This run uses the ASAP7 PDK with modified .lib files. The gates' delay, capacitance and power values were changed, so the results differ from those of the original ASAP7. The other PDK files (.lef, .gds, wire RC) are unchanged.

File: src/rtl/seg7_pkg.sv
// seg7_pkg -- shared types, defaults and helpers for the 7-segment scan generator.
//   onehot_n(idx)                 : active-low one-hot anode vector (16 bits wide; callers slice)
//   next_enabled(idx, mask, n)    : next set mask bit strictly after idx, circular over n digits
package seg7_pkg;

    localparam int SEG7_MAX_DIGITS   = 16;
    localparam int SEG7_MAX_IDX_W    = 4;
    localparam int SEG7_DEF_DIGITS   = 8;
    localparam int SEG7_DEF_DIV_W    = 20;
    localparam int SEG7_DEF_BLANK    = 4;

    function automatic logic [SEG7_MAX_DIGITS-1:0] onehot_n(input logic [SEG7_MAX_IDX_W-1:0] idx);
        logic [SEG7_MAX_DIGITS-1:0] v;
        v = 16'd1 << idx;
        return ~v;
    endfunction

    // Returns idx itself when no other bit is set, so a lone enabled digit re-selects itself.
    function automatic logic [SEG7_MAX_IDX_W-1:0] next_enabled(
        input logic [SEG7_MAX_IDX_W-1:0]  idx,
        input logic [SEG7_MAX_DIGITS-1:0] mask,
        input int unsigned                n
    );
        logic [SEG7_MAX_IDX_W-1:0] res;
        logic                      found;
        int unsigned               j;
        res   = idx;
        found = 1'b0;
        for (int unsigned k = 1; k <= SEG7_MAX_DIGITS; k++) begin
            if (!found && (k <= n)) begin
                // idx < n and k <= n, so a single subtraction wraps the sum into range.
                j = int'(idx) + k;
                if (j >= n) begin
                    j = j - n;
                end else begin
                    j = j;
                end
                if (mask[j[SEG7_MAX_IDX_W-1:0]]) begin
                    res   = j[SEG7_MAX_IDX_W-1:0];
                    found = 1'b1;
                end else begin
                    found = found;
                end
            end else begin
                found = found;
            end
        end
        return res;
    endfunction

endpackage

File: src/rtl/seg7_prescaler.sv
// seg7_prescaler -- programmable step prescaler.
//   clk, rst : clock, asynchronous active-high reset
//   en_i     : count enable; cnt holds while low
//   div_i    : terminal value; one step every div_i+1 enabled clocks
//   step_o   : high in the cycle whose closing edge performs a step
module seg7_prescaler #(
    parameter int DIV_W = 20
) (
    input  logic             clk,
    input  logic             rst,
    input  logic             en_i,
    input  logic [DIV_W-1:0] div_i,
    output logic             step_o
);

    logic [DIV_W-1:0] cnt_q;
    logic [DIV_W-1:0] cnt_d;
    logic             step_s;

    // Next count; >= lets a lowered div_i take effect immediately instead of wrapping.
    always_comb begin
        step_s = 1'b0;
        cnt_d  = cnt_q;
        if (en_i) begin
            if (cnt_q >= div_i) begin
                step_s = 1'b1;
                cnt_d  = '0;
            end else begin
                cnt_d  = cnt_q + {{(DIV_W-1){1'b0}}, 1'b1};
            end
        end else begin
            cnt_d = cnt_q;
        end
    end

    // Count register.
    always_ff @(posedge clk or posedge rst) begin
        if (rst) begin
            cnt_q <= '0;
        end else begin
            cnt_q <= cnt_d;
        end
    end

    assign step_o = step_s;

endmodule

File: src/rtl/seg7_scan_gen.sv
// seg7_scan_gen -- multiplexed scan generator for multi-digit 7-segment displays.
//   clk, rst      : clock, asynchronous active-high reset
//   en            : scan enable (low: hold state, anodes off, no strobes)
//   div_i         : prescaler terminal value (step every div_i+1 clocks)
//   digit_mask_i  : per-digit scan enable
//   idx_o         : current digit index for the segment-data mux
//   an_o          : active-low one-hot anodes
//   tick_o        : pulse on each index step; frame_o : pulse when the index wraps
// Optional feature: define SEG7_SCAN_BLANK_EN to blank anodes for BLANK_CYC clocks after each step.
module seg7_scan_gen
    import seg7_pkg::*;
#(
    parameter int  NUM_DIGITS = SEG7_DEF_DIGITS,
    parameter int  DIV_W      = SEG7_DEF_DIV_W,
    parameter int  BLANK_CYC  = SEG7_DEF_BLANK,
    localparam int IDX_W      = $clog2(NUM_DIGITS)
) (
    input  logic                  clk,
    input  logic                  rst,
    input  logic                  en,
    input  logic [DIV_W-1:0]      div_i,
    input  logic [NUM_DIGITS-1:0] digit_mask_i,
    output logic [IDX_W-1:0]      idx_o,
    output logic [NUM_DIGITS-1:0] an_o,
    output logic                  tick_o,
    output logic                  frame_o
);

    logic                        step_s;
    logic                        blank_active_s;
    logic [SEG7_MAX_IDX_W-1:0]   nxt_s;
    logic [IDX_W-1:0]            idx_q, idx_d;
    logic [NUM_DIGITS-1:0]       an_q, an_d;
    logic                        tick_q, tick_d;
    logic                        frame_q, frame_d;
    logic [SEG7_MAX_DIGITS-1:0]  mask_ext_s;
    logic [SEG7_MAX_DIGITS-1:0]  an_full_s;

    seg7_prescaler #(.DIV_W(DIV_W)) u_prescaler (
        .clk    (clk),
        .rst    (rst),
        .en_i   (en),
        .div_i  (div_i),
        .step_o (step_s)
    );

    assign mask_ext_s = SEG7_MAX_DIGITS'(digit_mask_i);
    assign nxt_s      = next_enabled(SEG7_MAX_IDX_W'(idx_q), mask_ext_s, NUM_DIGITS);

    // Index step and strobes; an all-zero mask suppresses the step entirely.
    always_comb begin
        idx_d   = idx_q;
        tick_d  = 1'b0;
        frame_d = 1'b0;
        if (step_s && (|digit_mask_i)) begin
            idx_d   = IDX_W'(nxt_s);
            tick_d  = 1'b1;
            frame_d = (IDX_W'(nxt_s) <= idx_q);
        end else begin
            idx_d   = idx_q;
        end
    end

`ifdef SEG7_SCAN_BLANK_EN
    logic [DIV_W-1:0] blank_q, blank_d;

    // Blank counter: reload on each step, count down otherwise, hold while disabled.
    always_comb begin
        blank_d = blank_q;
        if (!en) begin
            blank_d = blank_q;
        end else if (tick_d) begin
            blank_d = DIV_W'(BLANK_CYC);
        end else if (blank_q != '0) begin
            blank_d = blank_q - {{(DIV_W-1){1'b0}}, 1'b1};
        end else begin
            blank_d = blank_q;
        end
    end

    // Blank counter register.
    always_ff @(posedge clk or posedge rst) begin
        if (rst) begin
            blank_q <= '0;
        end else begin
            blank_q <= blank_d;
        end
    end

    assign blank_active_s = (blank_d != '0);
`else
    logic unused_blank_s;
    assign unused_blank_s = (BLANK_CYC != 0);
    assign blank_active_s = 1'b0;
`endif

    assign an_full_s = onehot_n(SEG7_MAX_IDX_W'(idx_d));

    // Anodes follow the new index so they change on the same edge as the step.
    always_comb begin
        an_d = '1;
        if (en && digit_mask_i[idx_d] && !blank_active_s) begin
            an_d = an_full_s[NUM_DIGITS-1:0];
        end else begin
            an_d = '1;
        end
    end

    // Output and index registers.
    always_ff @(posedge clk or posedge rst) begin
        if (rst) begin
            idx_q   <= '0;
            an_q    <= '1;
            tick_q  <= 1'b0;
            frame_q <= 1'b0;
        end else begin
            idx_q   <= idx_d;
            an_q    <= an_d;
            tick_q  <= tick_d;
            frame_q <= frame_d;
        end
    end

    assign idx_o   = idx_q;
    assign an_o    = an_q;
    assign tick_o  = tick_q;
    assign frame_o = frame_q;

endmodule

File: config.mk
export PLATFORM = asap7
export DESIGN_NAME = seg7_scan_gen
export DESIGN_NICKNAME = d
export VERILOG_FILES = /design/src/rtl/seg7_pkg.sv /design/src/rtl/seg7_prescaler.sv /design/src/rtl/seg7_scan_gen.sv
export SDC_FILE = /design/constraint.sdc
export NUM_CORES = 1
export LEC_CHECK = 0
export BUFFER_PORTS_ARGS = -buffer_cell BUFx4_ASAP7_75t_R
export CAP_MARGIN = 20
export CORE_MARGIN = 2
export CORE_UTILIZATION = 59
export CORNER = WC
export DETAILED_ROUTE_END_ITERATION = 16
export GPL_TIMING_DRIVEN = 0
export PLACE_DENSITY = 0.83
export REMOVE_ABC_BUFFERS = 1
export SYNTH_ARGS = -nofsm -noshare
export SYNTH_HDL_FRONTEND = slang
export SYNTH_SLANG_ARGS = --single-unit
export WC_NLDM_LIB_FILES = /design/modified/asap7sc7p5t_AO_RVT_SS_nldm_211120.lib /design/modified/asap7sc7p5t_INVBUF_RVT_SS_nldm_220122.lib /design/modified/asap7sc7p5t_OA_RVT_SS_nldm_211120.lib /design/modified/asap7sc7p5t_SIMPLE_RVT_SS_nldm_211120.lib /design/modified/asap7sc7p5t_SEQ_RVT_SS_nldm_220123.lib
File: constraint.sdc
# times in ps, capacitances in fF
create_clock -name clk -period 680 [get_ports clk]
set_clock_uncertainty 15 [all_clocks]
set_input_delay 136 -clock clk [delete_from_list [all_inputs] [get_ports clk]]
set_output_delay 136 -clock clk [all_outputs]
set_load 5 [all_outputs]
File: asap7_excerpts/config.mk
# Excerpt of asap7/config.mk
# A value set with ?= is a default, which the design's own settings replace.
export DONT_USE_CELLS          = *x1p*_ASAP7* *xp*_ASAP7*
export DONT_USE_CELLS          += SDF* ICG*
export MIN_ROUTING_LAYER       ?= M2
export MIN_CLK_ROUTING_LAYER   ?= M4
export MAX_ROUTING_LAYER       ?= M7
File: asap7_excerpts/tech.lef
# Excerpt of asap7/lef/asap7_tech_1x_201209.lef
LAYER M2
  TYPE ROUTING ;
  DIRECTION HORIZONTAL ;
  WIDTH 0.018 ;
  PITCH 0.045 0.036 ;
END M2
LAYER M3
  TYPE ROUTING ;
  DIRECTION VERTICAL ;
  PITCH 0.036 ;
  WIDTH 0.018 ;
END M3
LAYER M4
  TYPE ROUTING ;
  DIRECTION HORIZONTAL ;
  PITCH 0.048 ;
  WIDTH 0.024 ;
END M4
LAYER M5
  TYPE ROUTING ;
  DIRECTION VERTICAL ;
  PITCH 0.048 ;
  WIDTH 0.024 ;
END M5
LAYER M6
  TYPE ROUTING ;
  DIRECTION HORIZONTAL ;
  PITCH 0.064 ;
  WIDTH 0.032 ;
END M6
LAYER M7
  TYPE ROUTING ;
  DIRECTION VERTICAL ;
  PITCH 0.064 ;
  WIDTH 0.032 ;
  TYPE ROUTING ;
  DIRECTION VERTICAL ;
END M7
# Excerpt of asap7/lef/asap7sc7p5t_28_R_1x_220121a.lef
SITE asap7sc7p5t
  CLASS CORE ;
  SIZE 0.054 BY 0.270 ;
END asap7sc7p5t
File: asap7_excerpts/setRC.tcl
# Excerpt of asap7/setRC.tcl
# Resistance in kohm and capacitance in fF, per um of wire. Final timing uses extracted values instead.
set_layer_rc -layer M2 -resistance 4.62311E-02 -capacitance 1.84542E-01
set_layer_rc -layer M3 -resistance 3.63251E-02 -capacitance 1.53955E-01
set_layer_rc -layer M4 -resistance 2.03083E-02 -capacitance 1.89434E-01
set_layer_rc -layer M5 -resistance 1.93005E-02 -capacitance 1.71593E-01
set_layer_rc -layer M6 -resistance 1.18619E-02 -capacitance 1.76146E-01
set_layer_rc -layer M7 -resistance 1.25311E-02 -capacitance 1.47030E-01
set_wire_rc -signal -resistance 3.23151E-02 -capacitance 1.73323E-01
set_wire_rc -clock -resistance 5.13971E-02 -capacitance 1.44549E-01
File: asap7_excerpts/modified/cells.lib
/* modified .lib: these are not the original PDK's values */
/* Excerpt of the modified library that the flow read. Cells: for some kinds of gate, the type with
   the most instances after synthesis of run 1. Some cells of the worst setup path after synthesis
   of run 1 are included. Some of that path's arcs have their delay table, with only the index
   points near the path's slews and loads. Where several tables fit an arc's edges, the slowest sets
   its delay; tables that set no delay on this path are left out. The other tables are samples, cut
   to their first index points. Units and nominal conditions, the same in each file, are given once.
   Other cells, attributes and tables are omitted. */
/* /design/modified/asap7sc7p5t_AO_RVT_SS_nldm_211120.lib (modified) */
library (asap7sc7p5t_AO_RVT_SS_nldm_211120) {
  delay_model : table_lookup;
  capacitive_load_unit (1,ff);
  leakage_power_unit : "1pW";
  time_unit : "1ps";
  voltage_unit : "1V";
  input_threshold_pct_fall : 50;
  input_threshold_pct_rise : 50;
  nom_voltage : 0.63;
  output_threshold_pct_fall : 50;
  output_threshold_pct_rise : 50;
  slew_lower_threshold_pct_fall : 10;
  slew_lower_threshold_pct_rise : 10;
  slew_upper_threshold_pct_fall : 90;
  slew_upper_threshold_pct_rise : 90;
  lu_table_template (delay_template_7x7_x1) {
    variable_1 : input_net_transition;
    variable_2 : total_output_net_capacitance;
  }
  cell (AO211x2_ASAP7_75t_R) {
    area : 0.23328;
    pin (Y) {
      direction : output;
      function : "(A1 * A2) + (B) + (C)";
      timing () {
        related_pin : "A2";
        timing_sense : positive_unate;
        timing_type : combinational;
        cell_rise (delay_template_7x7_x1) {
          index_1 ("40, 80");
          index_2 ("1.44, 2.88, 5.76");
          values ( \
            "60.7976, 68.8303, 82.302", \
            "72.9512, 81.0519, 94.7546" \
          );
        }
      }
    }
    pin (A1) {
      direction : input;
      capacitance : 0.826673;
    }
    pin (A2) {
      direction : input;
      capacitance : 0.778098;
    }
    pin (B) {
      direction : input;
      capacitance : 0.752642;
    }
    pin (C) {
      direction : input;
      capacitance : 0.791574;
    }
  }
  cell (AO21x1_ASAP7_75t_R) {
    area : 0.08748;
    leakage_power () {
      value : 1707.26;
    }
    pin (Y) {
      direction : output;
      function : "(A1 * A2) + (B)";
    }
    pin (A1) {
      direction : input;
      capacitance : 0.504216;
    }
    pin (A2) {
      direction : input;
      capacitance : 0.517687;
    }
    pin (B) {
      direction : input;
      capacitance : 0.518558;
    }
  }
}
/* /design/modified/asap7sc7p5t_INVBUF_RVT_SS_nldm_220122.lib (modified) */
library (asap7sc7p5t_INVBUF_RVT_SS_nldm_211120) {
  lu_table_template (delay_template_7x7_x1) {
    variable_1 : input_net_transition;
    variable_2 : total_output_net_capacitance;
  }
  power_lut_template (power_template_7x7_x1) {
    variable_1 : input_transition_time;
    variable_2 : total_output_net_capacitance;
  }
  cell (BUFx2_ASAP7_75t_R) {
    area : 0.0729;
    leakage_power () {
      value : 1093.82;
    }
    pin (Y) {
      direction : output;
      function : "A";
      internal_power () {
        related_pin : "A";
        rise_power (power_template_7x7_x1) {
          index_1 ("5, 10");
          index_2 ("1.44, 2.88");
          values ( \
            "0.169798, 0.177532", \
            "0.167451, 0.174926" \
          );
        }
      }
    }
    pin (A) {
      direction : input;
      capacitance : 0.400135;
    }
  }
  cell (BUFx6f_ASAP7_75t_R) {
    area : 0.1458;
    pin (Y) {
      direction : output;
      function : "A";
      timing () {
        related_pin : "A";
        timing_sense : positive_unate;
        timing_type : combinational;
        cell_fall (delay_template_7x7_x1) {
          index_1 ("10, 20");
          index_2 ("2.88, 5.76, 11.52");
          values ( \
            "31.1499, 35.231, 42.099", \
            "35.4341, 39.5968, 46.5409" \
          );
        }
      }
    }
    pin (A) {
      direction : input;
      capacitance : 0.8842;
    }
  }
  cell (INVx1_ASAP7_75t_R) {
    area : 0.04374;
    leakage_power () {
      value : 410.152;
    }
    pin (Y) {
      direction : output;
      function : "!A";
      timing () {
        related_pin : "A";
        timing_sense : negative_unate;
        timing_type : combinational;
        cell_rise (delay_template_7x7_x1) {
          index_1 ("5, 10");
          index_2 ("0.72, 1.44");
          values ( \
            "9.33987, 13.7459", \
            "11.0032, 15.4396" \
          );
        }
      }
    }
    pin (A) {
      direction : input;
      capacitance : 0.44565;
    }
  }
}
/* /design/modified/asap7sc7p5t_OA_RVT_SS_nldm_211120.lib (modified) */
library (asap7sc7p5t_OA_RVT_SS_nldm_211120) {
  lu_table_template (delay_template_7x7_x1) {
    variable_1 : input_net_transition;
    variable_2 : total_output_net_capacitance;
  }
  cell (OA211x2_ASAP7_75t_R) {
    area : 0.11664;
    leakage_power () {
      value : 2177.38;
    }
    pin (Y) {
      direction : output;
      function : "(A1 * B * C) + (A2 * B * C)";
      timing () {
        related_pin : "C";
        timing_sense : positive_unate;
        timing_type : combinational;
        when : "(A1 * A2 * B)";
        cell_fall (delay_template_7x7_x1) {
          index_1 ("10, 20");
          index_2 ("1.44, 2.88");
          values ( \
            "40.9602, 45.483", \
            "43.3842, 47.9145" \
          );
        }
      }
    }
    pin (A1) {
      direction : input;
      capacitance : 0.398216;
    }
    pin (A2) {
      direction : input;
      capacitance : 0.423635;
    }
    pin (B) {
      direction : input;
      capacitance : 0.321149;
    }
    pin (C) {
      direction : input;
      capacitance : 0.330137;
    }
  }
}
/* /design/modified/asap7sc7p5t_SIMPLE_RVT_SS_nldm_211120.lib (modified) */
library (asap7sc7p5t_SIMPLE_RVT_SS_nldm_211120) {
  lu_table_template (delay_template_7x7_x1) {
    variable_1 : input_net_transition;
    variable_2 : total_output_net_capacitance;
  }
  power_lut_template (power_template_7x7_x1) {
    variable_1 : input_transition_time;
    variable_2 : total_output_net_capacitance;
  }
  cell (AND3x1_ASAP7_75t_R) {
    area : 0.08748;
    leakage_power () {
      value : 1492.72;
    }
    pin (Y) {
      direction : output;
      function : "(A * B * C)";
      timing () {
        related_pin : "A";
        timing_sense : positive_unate;
        timing_type : combinational;
        cell_rise (delay_template_7x7_x1) {
          index_1 ("5, 10");
          index_2 ("0.72, 1.44, 2.88");
          values ( \
            "31.3921, 37.1028, 47.01", \
            "32.5771, 38.2541, 48.1896" \
          );
        }
      }
    }
    pin (A) {
      direction : input;
      capacitance : 0.389554;
    }
    pin (B) {
      direction : input;
      capacitance : 0.362904;
    }
    pin (C) {
      direction : input;
      capacitance : 0.362344;
    }
  }
  cell (MAJx2_ASAP7_75t_R) {
    area : 0.13122;
    leakage_power () {
      value : 2475.4;
    }
    pin (Y) {
      direction : output;
      function : "(A * B) + (A * C) + (B * C)";
      timing () {
        related_pin : "A";
        timing_sense : positive_unate;
        timing_type : combinational;
        cell_rise (delay_template_7x7_x1) {
          index_1 ("5, 10");
          index_2 ("1.44, 2.88");
          values ( \
            "39.9546, 47.3754", \
            "41.8766, 49.2767" \
          );
        }
      }
    }
    pin (A) {
      direction : input;
      capacitance : 0.433586;
    }
    pin (B) {
      direction : input;
      capacitance : 0.816059;
    }
    pin (C) {
      direction : input;
      capacitance : 0.688444;
    }
  }
  cell (NAND2x1_ASAP7_75t_R) {
    area : 0.08748;
    leakage_power () {
      value : 673.134;
    }
    pin (Y) {
      direction : output;
      function : "(!A) + (!B)";
      timing () {
        related_pin : "A";
        timing_sense : negative_unate;
        timing_type : combinational;
        cell_rise (delay_template_7x7_x1) {
          index_1 ("5, 10, 20");
          index_2 ("0.72, 1.44, 2.88");
          values ( \
            "13.7375, 18.0935, 26.622", \
            "15.2465, 19.6399, 28.2037", \
            "18.4932, 22.8599, 31.424" \
          );
        }
      }
    }
    pin (A) {
      direction : input;
      capacitance : 0.739919;
    }
    pin (B) {
      direction : input;
      capacitance : 0.739555;
    }
  }
  cell (NOR3x1_ASAP7_75t_R) {
    area : 0.16038;
    leakage_power () {
      value : 1060.46;
    }
    pin (Y) {
      direction : output;
      function : "(!A * !B * !C)";
      timing () {
        related_pin : "A";
        timing_sense : negative_unate;
        timing_type : combinational;
        cell_rise (delay_template_7x7_x1) {
          index_1 ("5, 10, 20");
          index_2 ("0.72, 1.44, 2.88");
          values ( \
            "10.4222, 14.0337, 21.0563", \
            "11.2215, 14.8721, 21.9328", \
            "13.1719, 16.7213, 23.8602" \
          );
        }
      }
    }
    pin (A) {
      direction : input;
      capacitance : 0.952221;
    }
    pin (B) {
      direction : input;
      capacitance : 0.923037;
    }
    pin (C) {
      direction : input;
      capacitance : 0.888295;
    }
  }
  cell (OR3x1_ASAP7_75t_R) {
    area : 0.08748;
    leakage_power () {
      value : 1418.05;
    }
    pin (Y) {
      direction : output;
      function : "(A) + (B) + (C)";
    }
    pin (A) {
      direction : input;
      capacitance : 0.488769;
    }
    pin (B) {
      direction : input;
      capacitance : 0.454704;
    }
    pin (C) {
      direction : input;
      capacitance : 0.455167;
    }
  }
  cell (OR4x1_ASAP7_75t_R) {
    area : 0.10206;
    pin (Y) {
      direction : output;
      function : "(A) + (B) + (C) + (D)";
      timing () {
        related_pin : "D";
        timing_sense : positive_unate;
        timing_type : combinational;
        cell_fall (delay_template_7x7_x1) {
          index_1 ("10, 20, 40, 80");
          index_2 ("0.72, 1.44");
          values ( \
            "47.4863, 52.6602", \
            "48.9581, 54.1388", \
            "51.5713, 56.758", \
            "56.0666, 61.3194" \
          );
        }
      }
    }
    pin (A) {
      direction : input;
      capacitance : 0.493049;
    }
    pin (B) {
      direction : input;
      capacitance : 0.453793;
    }
    pin (C) {
      direction : input;
      capacitance : 0.450209;
    }
    pin (D) {
      direction : input;
      capacitance : 0.467202;
    }
  }
  cell (TIEHIx1_ASAP7_75t_R) {
    area : 0.04374;
    leakage_power () {
      value : 0.902816;
    }
    pin (H) {
      direction : output;
      function : "1";
    }
  }
  cell (XNOR2x2_ASAP7_75t_R) {
    area : 0.16038;
    leakage_power () {
      value : 3312.76;
    }
    pin (Y) {
      direction : output;
      function : "(A * B) + (!A * !B)";
      timing () {
        related_pin : "A";
        timing_sense : positive_unate;
        timing_type : combinational;
        when : "B";
        cell_rise (delay_template_7x7_x1) {
          index_1 ("5, 10, 20");
          index_2 ("1.44, 2.88");
          values ( \
            "39.6379, 46.953", \
            "41.2829, 48.6006", \
            "44.525, 51.8294" \
          );
        }
      }
      internal_power () {
        related_pin : "B";
        when : "!A";
        rise_power (power_template_7x7_x1) {
          index_1 ("5, 10");
          index_2 ("1.44, 2.88, 5.76");
          values ( \
            "0.554131, 0.562037, 0.569691", \
            "0.549061, 0.5568, 0.564483" \
          );
        }
      }
    }
    pin (A) {
      direction : input;
      capacitance : 0.712731;
    }
    pin (B) {
      direction : input;
      capacitance : 0.678445;
    }
  }
}
/* /design/modified/asap7sc7p5t_SEQ_RVT_SS_nldm_220123.lib (modified) */
library (asap7sc7p5t_SEQ_RVT_SS_nldm_220123) {
  lu_table_template (delay_template_7x7) {
    variable_1 : input_net_transition;
    variable_2 : total_output_net_capacitance;
  }
  power_lut_template (passive_power_template_7x1) {
    variable_1 : input_transition_time;
  }
  cell (DFFASRHQNx1_ASAP7_75t_R) {
    area : 0.37908;
    leakage_power () {
      value : 3764.13;
    }
    pin (QN) {
      direction : output;
      function : "IQN";
      timing () {
        related_pin : "CLK";
        timing_sense : non_unate;
        timing_type : rising_edge;
        cell_rise (delay_template_7x7) {
          index_1 ("5, 10");
          index_2 ("0.72, 1.44, 2.88");
          values ( \
            "52.7878, 58.4793, 67.9171", \
            "54.0772, 59.779, 69.214" \
          );
        }
      }
    }
    pin (CLK) {
      direction : input;
      capacitance : 0.303787;
      internal_power () {
        when : "(!D * !RESETN * !SETN * !QN)";
        rise_power (passive_power_template_7x1) {
          index_1 ("5, 10");
          values ( \
            "0.399064, 0.396108" \
          );
        }
      }
    }
    pin (D) {
      direction : input;
      capacitance : 0.369468;
    }
    pin (RESETN) {
      direction : input;
      capacitance : 0.492817;
    }
    pin (SETN) {
      direction : input;
      capacitance : 0.718487;
    }
    ff (IQN,IQNN) {
      clear : "!SETN";
      clocked_on : "CLK";
      next_state : "!D";
      preset : "!RESETN";
    }
  }
}
# results with the modified .lib
=== The excerpt's cells in the synthesized netlist of run 1 ===
{| class="wikitable"
|+ Cells by type
! cell type !! number !! area of all instances (um^2)
|-
| DFFASRHQNx1 || 33 || 12.510
|-
| BUFx2 || 29 || 2.114
|-
| INVx1 || 23 || 1.006
|-
| OR3x1 || 22 || 1.925
|-
| AND3x1 || 21 || 1.837
|-
| NAND2x1 || 18 || 1.575
|-
| OA211x2 || 17 || 1.983
|-
| XNOR2x2 || 16 || 2.566
|-
| OR4x1 || 13 || 1.327
|-
| AO21x1 || 12 || 1.050
|-
| AO211x2 || 8 || 1.866
|-
| NOR3x1 || 4 || 0.642
|-
| MAJx2 || 4 || 0.525
|-
| BUFx6f || 2 || 0.292
|-
| TIEHIx1 || 1 || 0.044
|-
| other types (28) || 100 || 12.335
|-
| all cells || 323 || 43.594
|}

=== Slew, load and delay along the worst setup path after synthesis of run 1 ===
No wires, ideal clock.

* Path kind: input to register
* Arrival at the input port: 136.0 ps

{| class="wikitable"
|+ Arcs
! cell type !! arc !! transitions !! input slew (ps) !! fanout !! load (fF) !! arc delay (ps)
|-
| BUFx2 || A->Y || rise->rise || 0.0 || 6 || 4.29 || 40.1
|-
| AO211x2 || A2->Y || rise->rise || 44.5 || 2 || 0.88 || 59.0
|-
| AO21x1 || A2->Y || rise->rise || 22.5 || 2 || 1.27 || 43.7
|-
| AOI221x1 || B1->Y || rise->fall || 32.1 || 7 || 3.31 || 65.0
|-
| AO21x1 || A1->Y || fall->fall || 106.4 || 3 || 1.81 || 77.1
|-
| OR4x1 || D->Y || fall->fall || 36.2 || 1 || 0.32 || 48.2
|-
| OA211x2 || C->Y || fall->fall || 15.6 || 1 || 0.88 || 40.6
|-
| BUFx6f || A->Y || fall->fall || 15.6 || 5 || 2.64 || 33.2
|-
| OR2x2 || A->Y || fall->fall || 14.6 || 2 || 0.93 || 29.7
|-
| OR4x1 || D->Y || fall->fall || 12.4 || 1 || 0.37 || 45.3
|}

* Arrival: 617.9 ps
* Required time: 656.3 ps
* Path slack: 38.4 ps

# results with the modified .lib
==> results of run 1 <==
worst paths after layout:
kind | end | from | slack [ps]
max | an_o[5] | idx_o[0] | 27
min | u_prescaler.cnt_q[19] | u_prescaler.cnt_q[19] | 57
max reg2reg | an_o[5] | idx_o[0] | 27
min reg2reg | u_prescaler.cnt_q[19] | u_prescaler.cnt_q[19] | 57
max in group asynchronous | an_o[7] | rst | 409
min in group asynchronous | u_prescaler.cnt_q[6] | rst | 71
report_power, final:
| part | internal, W | switching (W) | total, W |
|---|---|---|---|
| combinational | 0.000163 | 0.0000947 | 0.000258 |
| sequential | 0.000119 | 0.0000227 | 0.000142 |
| clock | 0.0000138 | 0.0000112 | 0.0000250 |
| total | 0.000296 | 0.000129 | 0.000425 |
through the flow:
stage	cell area, um2	total power (W)	util	TNS (ps)
2_1_floorplan	41.9	0.000364	-	-210
3_3_place_gp	48.1	0.000393	0.673	-535
3_5_place_dp	48.5	0.000396	0.679	-550
4_1_cts	49.5	0.000421	0.693	0
5_1_grt	50.0	0.000439	0.699	0
6_report	50.0	0.000425	0.699	0
sequential cells by signal (all words and copies together) (netlist names):
register / cells
an_o: 8
frame_o: 1
idx_o: 3
tick_o: 1
u_prescaler.cnt_q: 20
repair_timing:
item                                    in CTS  in global routing
endpoints found under the setup margin      10                  4
hold endpoints to repair                     0                  0
resized for setup                            1                  0
hold buffers                                 0                  0
setup buffers                                2                  3
kinds of logic (layout without fill, tap and decap cells):
group,count (synthesis),after routing,synth area share
AOI/OAI and AO/OA,82,82,0.255
DFF,33,33,0.287
adders and majority gates,4,4,0.0120
xor gates and xnor gates,22,22,0.0809
buffers and inverters,61,85,0.101
other,1,33,0.00100
and+or+nand+nor,120,120,0.263
layout make-up:
cell class              count  area [um2]  share of cell area
clock inverters             1      0.0729             0.00146
clock buffers               7       0.612              0.0123
well taps                  62        1.81              0.0362
tie cells                  33        1.44              0.0289
repair buffers             51        5.55               0.111
inverters                  26        1.31              0.0263
flip-flops and latches     33        12.5               0.250
multi-input cells         228        26.6               0.533
critical path: stages (launching register included):
cell and delay [ps]:
DFFASRHQNx1 96, BUFx6f 49, NOR2x1 22, XNOR2x2 77, AO33x2 89, AO221x1 76, NOR3x1 27, AND2x2 36
OA21x2 22, XNOR2x2 76, INVx2 23, OR4x1 23
placed cells by master (no fill, tap or decap), types with 2 or more instances in the layout:
cell type    instances
BUFx4               43
DFFASRHQNx1         33
TIEHIx1             33
INVx1               22
OR3x1               22
AND3x1              21
NAND2x1             18
OA211x2             17
XNOR2x2             16
OR2x2               14
OR4x1               13
AND2x2              12
AO21x1              12
AO211x2              8
OAI21x1              8
BUFx6f               8
AOI21x1              7
XOR2x2               6
BUFx2                6
OA22x2               5
OR5x1                4
MAJx2                4
AOI211x1             4
AND2x4               4
NOR3x1               4
AO221x1              4
NOR2x1               3
OAI22x1              3
OA21x2               3
AND4x1               3
INVx2                2
AO22x1               2
AO32x1               2
AOI221x1             2
AOI22x1              2
metal layers:
layer / GRT usage / wire, um / vias up
M7: 0 / 0 / -
M6: 0 / 0 / 0
M5: 0.0148 / 27 / 0
M4: 0.0199 / 92 / 30
M3: 0.117 / 388 / 214
M2: 0.150 / 315 / 1719
M1: - / - / 1228
==> qor.yml, run 1 <==
drt:
  vias: 3191
  antenna_left: 0
  routed_via_density: 7.24
  dr.first_iter.drc_count: 136
  drt_first_pass_iters: 4
  avgRoutedWirePerCell_um: 1.87
  drt_wl_total_um: 823
  drc: 0
timing:
  finalWorstSetupSlack_ps: 26.9
  maxSlewViolCount: 0
  finalSetupViolCount: 0
  hold_violations: 0
  hold_ws_ps: 57.4
  period_share: 0.960
  tightest_slew_ps: 141
  max_slew_margin: 0.560
  fin_crit_ps: 653
  rsz0062_at_grt: "no"
  max_freq_ghz: 1.53
placed_design:
  gp_congestion: 0.565
  dp_hpwl_um: 641
  dp.cells: 428
  place_ws_ps: -68.0
  numPortBuffers: 43
synthesis:
  yosysSeqAreaShare: 0.287
  ys.flop_type: "DFFASRHQNx1"
  yosysMostFrequentCell: "DFFASRHQNx1"
  syn_inst: 323
  yosys_warnings: 1
  synth_area_leaders: "DFFASRHQNx1 29%, XNOR2x2 5.9%, BUFx2 4.8%"
  synth_cell_type_count: 43
  yosysTopAreaCellShare: 0.287
  synth-async-reset-ratio: 1.00
  ys_seq_elements: 33
  synth_area_um2: 43.6
  synth_common_cells: "33 x DFFASRHQNx1, 29 x BUFx2, 23 x INVx1"
  synth_top_area_cell: "DFFASRHQNx1"
  avgSynthCellArea_um2: 0.135
clock_tree:
  clockBufferDepth: 2
  clk_latency_ps: 87
  cts_inserted_buffers: 5
  root_buffer: "BUFx2"
  h-tree-depth: 2
  cts_tree: "done"
  clkTransAtPathRegs_ps: 43
  cts_sinks: 33
setup_path:
  cp-start-kind: "register"
  critPathKind: "reg2reg"
  r2r.worst_path.cells: 11
  arrival_ps: 705
  crit_required_ps: 732
  cp_max_fo: 6
  end_kind: "register"
cells_and_area:
  antennaDiodeCount: 0
  final_cells: 441
  fill_cells: 375
  area_delta_synth_final_pct: 14.6
  drive_gt1_frac: 0.409
  layout.nets: 409
global_route:
  grt_usage: 0.0620
  grt_max_degree: 25
  grt_overflow_total: 0
  grt_pass1_vias: 2931
  grt_pass1_wl_um: 1370
die:
  fp.coreArea_um2: 71.4
  fp-row-count: 31
  initial_core_util: 0.610
  chipWidth_um: 12.6
  io_pins: 44
  die_y_um: 12.6
  die_area_um2: 159
worst_hold_path:
  min_path_type: "reg2reg"
  hold_depth: 1
flow_run:
  drv_cap: 0
power_and_ir_drop:
  power.density_nw_per_um2: 8510
  peakVddDrop_mv: 2.01
  p_leak_nw: 460
outcome:
  outcome: "complete, no violations"
Power figures use the tool's default switching activity.
==> run 2, diff against run 1 <==
- CORE_MARGIN: 2 -> not set
- RECOVER_POWER: not set -> 50
- clock period: 680 -> 740 ps (I/O delays scaled with it)
# results with the modified .lib
==> qor.yml, run 2 (synthesis results as in run 1) <==
power_and_ir_drop:
  p_sw_frac: 0.297  # -0.00557
  p_leak_nw: 448  # -2.6%
  intPower_w: 0.000276  # -6.5%
  p_sw_w: 0.000117  # -9.0%
  seqPwrFrac: 0.347  # +0.013
  power.density_nw_per_um2: 8020  # -5.8%
  clkPwrFrac: 0.079  # +0.020
  peakVddDrop_mv: 1.93  # -4.1%
  power_frac_comb: 0.574  # -0.033
clock_tree:
  root_buffer: "BUFx2"
  clockBufferDepth: 2  # unchanged
  cts_sinks: 33  # unchanged
  postCtsSetupBuffers: 0  # -2
  ctsHoldBuffers: 0  # unchanged
  cts_inserted_buffers: 5  # unchanged
  clkTransAtPathRegs_ps: 45  # +3 ps
  clk_latency_ps: 87  # about the same
  cts_resized: 1  # unchanged
  cts_tree: "done"
  h-tree-depth: 2  # unchanged
global_route:
  use_m3: 0.167  # +0.0502
  grt_pass1_vias: 2873  # -2.0%
  grt_usage: 0.0845  # +0.0225
  use_m2: 0.199  # +0.0491
  grt_util_m4: 0.0236  # +0.00372
  grt_max_degree: 30  # +20%
  grt_overflow_total: 0  # unchanged
  grt_busiest_layer: "M2"
  grt_pass1_wl_um: 1260  # -8.1%
drt:
  routed_via_density: 7.27  # +0.46%
  avgRoutedWirePerCell_um: 1.75  # -6.4%
  antenna_left: 0  # unchanged
  dr.first_iter.drc_count: 66  # -51%
  vias: 3162  # -0.91%
  drc: 0  # unchanged
  drt_first_pass_iters: 3  # -1
  drt_wl_total_um: 760  # -7.7%
setup_path:
  r2r.worst_path.cells: 10  # -1
  critPathSlowestCell: "DFFASRHQNx1"
  crit_required_ps: 808  # +77 ps
  end_kind: "register"
  arrival_ps: 780  # +75 ps
  r2r-start: "idx_o[0]"
  cp-start-kind: "register"
  crit_top_cell: "INVx2"
  cp_cell_sequence: "INVx2, AO211x2, AO21x1, AOI221x1, OA211x2, OR3x1, OA21x2, XNOR2x2, INVx2, OR4x1"
  slowest_delay_ps: 136  # +41 ps
  r2r_slack_ps: 28  # about the same
  critPathKind: "reg2reg"
  rr_endpoint: "an_o[5]"
  cp_max_fo: 21  # +15
cells_and_area:
  area_delta_synth_final_pct: 12.8
  drive_gt1_frac: 0.399  # -0.00951
  final_cells: 435  # -1.4%
  layout_commonest_cell: "BUFx4"
  largest_register_ffs: 20  # unchanged
  antennaDiodeCount: 0  # unchanged
  layout.nets: 403  # -1.5%
  stdcell_area_um2: 49.2  # -1.6%
  mostFrequentLayoutCells: "43 x BUFx4, 33 x DFFASRHQNx1, 33 x TIEHIx1"
  regMostFlops: "u_prescaler.cnt_q"
die:
  die_y_um: 10.6  # -16%
  die_area_um2: 112  # -29%
  fp-row-count: 31  # unchanged
  initial_core_util: 0.610  # unchanged
  io_pins: 44  # unchanged
  fp.coreArea_um2: 71.4  # unchanged
  chipWidth_um: 10.6  # -16%
outcome:
  outcome: "complete, no violations"
timing:
  rsz0062_at_grt: "no"
  finalSetupViolCount: 0  # unchanged
  fin_crit_ps: 712  # +58.6 ps
  tightest_slew_ps: 249  # +108 ps
  max_slew_margin: 0.221  # -0.339
  hold_violations: 0  # unchanged
  max_freq_ghz: 1.41  # -8.2%
  hold_ws_ps: 57.4  # +0.00620 ps
  period_share: 0.962  # +0.00125
  maxSlewViolCount: 0  # unchanged
worst_hold_path:
  min_path_type: "reg2reg"
  hold_depth: 1  # unchanged
  hp-start: "u_prescaler.cnt_q[19]"
  min_to: "u_prescaler.cnt_q[19]"
placed_design:
  gp_congestion: 0.559  # -0.99%
  place_area_um2: 48.4  # -0.30%
  dp_hpwl_um: 606  # -5.5%
  dp.cells: 427  # -0.23%
  numPortBuffers: 43  # unchanged
flow_run:
  drv_cap: 0  # unchanged
run 2: changes by cell type in the layout (fill, tap and decap cells not counted):
cell	change
BUFx10	+1
BUFx2	+1
BUFx6f	-8
BUFx8	+1
INVx3	-1
run 2: worst max-delay path, delay by kind of cell (launching register included):
family / cells / cell delay, ps
buffers and inverters: 2 / 101
XOR/XNOR: 1 / 65
AND/OR/NAND/NOR: 2 / 94
flip-flops: 1 / 136
AO/OA/AOI/OAI: 5 / 292
run 2: worst max-delay path by stage:
stage          startpoint  endpoint  cells after the start
2_1_floorplan    idx_o[0]   an_o[0]                     10
3_3_place_gp     idx_o[0]   an_o[5]                     10
3_5_place_dp     idx_o[0]   an_o[0]                     10
4_1_cts          idx_o[0]   an_o[5]                     10
5_1_grt          idx_o[0]   an_o[0]                     10
6_report         idx_o[0]   an_o[5]                     10
run 2: power groups by stage:
| stage | Combinational (W) | Sequential [W] | Clock, W |
|---|---|---|---|
| after global placement | 0.000223 | 0.000138 | 0 |
| after detailed placement | 0.000225 | 0.000139 | 0 |
| after floorplan | 0.000200 | 0.000134 | 0 |
| after global routing | 0.000235 | 0.000139 | 0.0000327 |
| after CTS | 0.000226 | 0.000136 | 0.0000317 |
| final | 0.000226 | 0.000137 | 0.0000313 |
run 2: cell type report:
class	count	area, um2
Tie cell	33	1.44
Inverter	26	1.31
Multi-Input combinational cell	228	26.6
Fill cell	406	22.2
Tap cell	62	1.81
Clock buffer	8	0.919
Timing Repair Buffer	45	4.53
Sequential cell	33	12.5
run 2: metrics by stage:
step	power, W	setup slack (ps)	TNS, ps	utilization
2_1_floorplan	0.000334	29.6	0	-
3_3_place_gp	0.000361	-6.68	-24.2	0.673
3_5_place_dp	0.000364	-12.1	-46.7	0.677
4_1_cts	0.000394	33.4	0	0.690
5_1_grt	0.000406	1.67	0	0.688
6_report	0.000394	28.3	0	0.688
run 2: routing by layer:
metal / vias to the layer above / wire [um]
M7: - / 0
M6: 0 / 0
M5: 0 / 24
M4: 30 / 78
M3: 195 / 366
M2: 1721 / 290
M1: 1216 / -
